### src/rtl/poly_stream_arbiter.sv
// Two-requester polynomial-burst arbiter: grants one AXI-Stream source for a full
// polynomial (BEATS_PER_POLY beats), round-robin between bursts, with a regenerated tlast.
module poly_stream_arbiter #(
    parameter int DWIDTH         = 256,
    parameter int KEEP_WIDTH     = DWIDTH / 8,
    parameter int BEATS_PER_POLY = 16
) (
    input  logic                  clk,
    input  logic                  rst_n,
    input  logic [DWIDTH-1:0]     s0_axis_tdata,
    input  logic [KEEP_WIDTH-1:0] s0_axis_tkeep,
    input  logic                  s0_axis_tvalid,
    input  logic                  s0_axis_tlast,
    output logic                  s0_axis_tready,
    input  logic [DWIDTH-1:0]     s1_axis_tdata,
    input  logic [KEEP_WIDTH-1:0] s1_axis_tkeep,
    input  logic                  s1_axis_tvalid,
    input  logic                  s1_axis_tlast,
    output logic                  s1_axis_tready,
    output logic [DWIDTH-1:0]     m_axis_tdata,
    output logic [KEEP_WIDTH-1:0] m_axis_tkeep,
    output logic                  m_axis_tvalid,
    output logic                  m_axis_tlast,
    input  logic                  m_axis_tready,
    output logic                  m_axis_tid,
    output logic                  busy,
    output logic                  err_tlast
);
    localparam int CW = (BEATS_PER_POLY > 1) ? $clog2(BEATS_PER_POLY) : 1;
    localparam logic [CW-1:0] LAST_BEAT = CW'(BEATS_PER_POLY - 1);

    typedef enum logic [1:0] {IDLE, BURST0, BURST1} state_t;

    state_t        state;
    logic [CW-1:0] cnt;
    logic          last_grant;   // 1 = s1 was served last, so s0 wins a tie
    logic          tid_q;
    logic          err_q;

    logic in0, in1, at_last, hs, sel_tlast;

    assign in0       = (state == BURST0);
    assign in1       = (state == BURST1);
    assign at_last   = (cnt == LAST_BEAT);
    assign sel_tlast = in1 ? s1_axis_tlast : s0_axis_tlast;

    assign m_axis_tvalid  = (in0 & s0_axis_tvalid) | (in1 & s1_axis_tvalid);
    assign m_axis_tdata   = in0 ? s0_axis_tdata : (in1 ? s1_axis_tdata : '0);
    assign m_axis_tkeep   = in0 ? s0_axis_tkeep : (in1 ? s1_axis_tkeep : '0);
    assign m_axis_tlast   = (in0 | in1) & at_last;
    assign s0_axis_tready = in0 & m_axis_tready;
    assign s1_axis_tready = in1 & m_axis_tready;
    assign m_axis_tid     = tid_q;
    assign busy           = (state != IDLE);
    assign err_tlast      = err_q;
    assign hs             = m_axis_tvalid & m_axis_tready;

    always_ff @(posedge clk or negedge rst_n) begin
        if (!rst_n) begin
            state      <= IDLE;
            cnt        <= '0;
            last_grant <= 1'b1;
            tid_q      <= 1'b0;
            err_q      <= 1'b0;
        end else begin
            err_q <= 1'b0;
            case (state)
                IDLE: begin
                    if (s0_axis_tvalid && (!s1_axis_tvalid || last_grant)) begin
                        state <= BURST0;
                        tid_q <= 1'b0;
                    end else if (s1_axis_tvalid) begin
                        state <= BURST1;
                        tid_q <= 1'b1;
                    end
                end
                BURST0, BURST1: begin
                    if (hs) begin
                        // Input tlast is only audited; sequencing uses the beat counter.
                        err_q <= (sel_tlast != at_last);
                        if (at_last) begin
                            cnt        <= '0;
                            last_grant <= in1;
                            state      <= IDLE;
                        end else begin
                            cnt <= cnt + 1'b1;
                        end
                    end
                end
                default: state <= IDLE;
            endcase
        end
    end
endmodule
### config.mk
export PLATFORM = ihp-sg13g2
export DESIGN_NAME = poly_stream_arbiter
export DESIGN_NICKNAME = d
export VERILOG_FILES = /design/src/rtl/poly_stream_arbiter.sv
export SDC_FILE = /design/constraint.sdc
export NUM_CORES = 1
export LEC_CHECK = 0
export BUFFER_PORTS_ARGS = -buffer_cell sg13g2_buf_2
export CAP_MARGIN = 20
export CORE_AREA = 18 18 282 285
export DETAILED_ROUTE_END_ITERATION = 8
export DIE_AREA = 0 0 300 303
export SKIP_CTS_REPAIR_TIMING = 1
export SYNTH_ARGS = -nofsm -noshare
export SYNTH_HDL_FRONTEND = slang
export SYNTH_SLANG_ARGS = --single-unit
### constraint.sdc
create_clock -name clk -period 1.3 [get_ports clk]
set_input_delay 0.195 -clock clk [delete_from_list [all_inputs] [get_ports clk]]
set_output_delay 0.195 -clock clk [all_outputs]
set_load 0.01 [all_outputs]
==> reports/metrics.yaml <==
run_status:
  status: "finished clean"
critical_path:
  critical_path_required_ns: 1.11
  crit_type: "reg -> out"
  end_kind: "primary output"
  cpPeakStageDelay_ns: 0.19
  crit_chain: "nor2b_2 > buf_2 > buf_8 > buf_2 > a22oi_1 > inv_1 > buf_2"
  cp_max_fo: 8
  critPathSlowestCell: "dfrbpq_2"
  start_kind: "flop"
  crit_buf_inv: 5
  worstPathArrival_ns: 1.09
  cpLargestDelayFamily: "buffers and inverters"
  path_common_cell: "buf_2"
yosys:
  yosysUniqueCellTypes: 21
  synth_warnings: 1
  synthesis.instances: 696
  netlist_area_um2: 6330
  ys_chip_area_um2: 6320
  syn_nets: 1279
  synth-seq-cells: 9
  yosysSeqAreaShare_pct: 6.97
  synth.avg_cell_area_um2: 9.10
routing:
  drt_wl_total_mm: 77.8
  wl_metal3_mm: 37.2
  vias: 9026
  drc_errors: 0
  drt-vias-per-instance: 5.48
  detail_route.wl_per_cell_um: 47.2
  first_pass_iters: 5
  drtIter0Drc: 645
  antenna_left: 0
  dr_wl_metal4_mm: 3.85
  wl_metal2_mm: 36.7
finish:
  drive_above_1_share_pct: 60.5
  final_cell_mix: "buf_2 (885), a22oi_1 (290), inv_1 (290), buf_8 (59), buf_1 (29)"
  nFillCells: 5124
  area_growth_pct: 162
  regArea_um2: 445
  fin_util_pct: 23.8
  num-nets-final: 2231
  final_area_um2: 16600
  multiInputGateArea_um2: 3550
  layout_commonest_cell: "buf_2"
  diodes: 0
power_and_ir_drop:
  ir_drop_mv: 7.69
  p_total_mw: 10.5
  power.density_nw_per_um2: 636
  power.leakage_nw: 3440
sta:
  fin_crit_ns: 1.29
  fin_crit_sh_pct: 99.1
  slew_viol_final: 0
  fin_skew_ns: 0.000421
  hold_viol: 0
  setup_violations: 0
  timing.fmax_ghz: 0.776
  worstMarginPinSlew_ns: 0.248
  setup_tns_ns: 0
  maxSlewHeadroom_pct: 90.1
  drv_fanout: 0
  grt_setup_unrepaired: "yes"
floorplanning:
  die-area_um2: 90900
  num_tap_cells: 0
  core-area_um2: 69700
  die_w_um: 300
  io-pin-count: 878
  rows: 70
  start_util_pct: 9.08
  die_h_um: 303
global_route:
  grt_pass1_wl_mm: 96.4
  grt_pass1_vias: 8740
  grt_overflow: 0
  grt_antenna_before_repair: 2
  globalRouteTotalUtil_pct: 10.3
  grt_max_degree: 9
placed_design:
  port_buffers: 877
  dpl.hpwl_mm: 72.9
  place.gp.congestion: 0.656
  dpl-instance-area_um2: 15000
clock_tree:
  clk_pin_slew_ns: 0.03
  cts_sinks: 9
  cts_tree: "done"
  cts_buffers: 3
  insertion_delay_ns: 0.12
  root_buffer: "buf_8"
  htree_num_levels: 1
  clk_path_buf_depth: 2
run:
  cap_violations: 0
hold_path:
  hp-class: "in -> async"
[cell usage after synthesis]
master	number	share of area (%)
buf_2	56	8.0
nand4_1	1	0.17
a22oi_1	290	50
o21ai_1	3	0.43
nor2b_2	2	0.40
a21oi_1	4	0.57
xnor2_1	3	0.69
dfrbpq_1	9	7.0
and2_1	3	0.43
nand3b_1	2	0.40
nand2b_1	3	0.43
inv_1	293	25
nand3_1	1	0.14
nand2_1	3	0.34
buf_1	1	0.11
xor2_1	2	0.46
buf_8	10	3.7
mux2_1	2	0.57
nor3_2	1	0.26
nor3_1	2	0.29
nor2_1	5	0.57
[final timing paths]
path | from | endpoint | slack (ns) | cells past startpoint
max | state[0] | m_axis_tdata[67] | 0.01 | 7
min | rst_n | err_tlast | 0.24 | 1
max reg2reg | state[0] | cnt[3] | 0.07 | 8
min reg2reg | cnt[3] | cnt[3] | 0.28 | 1
max in group asynchronous | rst_n | state[0] | 0.75 | 2
min in group clk | cnt[3] | cnt[3] | 0.28 | 1
[area by class of cell]
cell class              count  area share [%]
repair buffers           1014            65.8
clock buffers               3           0.427
inverters                 293            9.66
flip-flops and latches      9            2.68
multi-input cells         327            21.4
clock inverters             1          0.0328
[cells by family after synthesis]
kind of cell | after synthesis | synth area share, %
buffers and inverters | 360 | 37.1
AOI/OAI and AO/OA | 297 | 50.8
and+or+nand+nor | 23 | 3.44
DFF | 9 | 6.97
xor gates and xnor gates | 5 | 1.15
muxes | 2 | 0.574
[registers in the layout, indices dropped and copies added, names as in the netlist]
signal	count
cnt	4
state	2
err_tlast	1
last_grant	1
m_axis_tid	1
[where the power goes]
part	internal [mW]	switching (mW)
registers	0.534	0.0546
logic	5.24	4.46
clock network	0.172	0.0792
total	5.95	4.59
[through the flow]
stage                     setup WS [ns]  std cells  hold slack [ns]
after floorplan                   0.318        696            0.256
after global placement           0.0243       1628            0.268
after detailed placement        -0.0566       1632            0.270
after CTS                        -0.204       1636            0.230
after global routing            -0.0827       1647            0.232
final                            0.0114       1647            0.236
[layer usage]
metal	global-route usage, %	part of all wire [%]
Metal2	23.7	47
Metal3	17.7	48
Metal4	0.505	4.9
Metal5	0	0.068
Power figures use the tool's default switching activity.
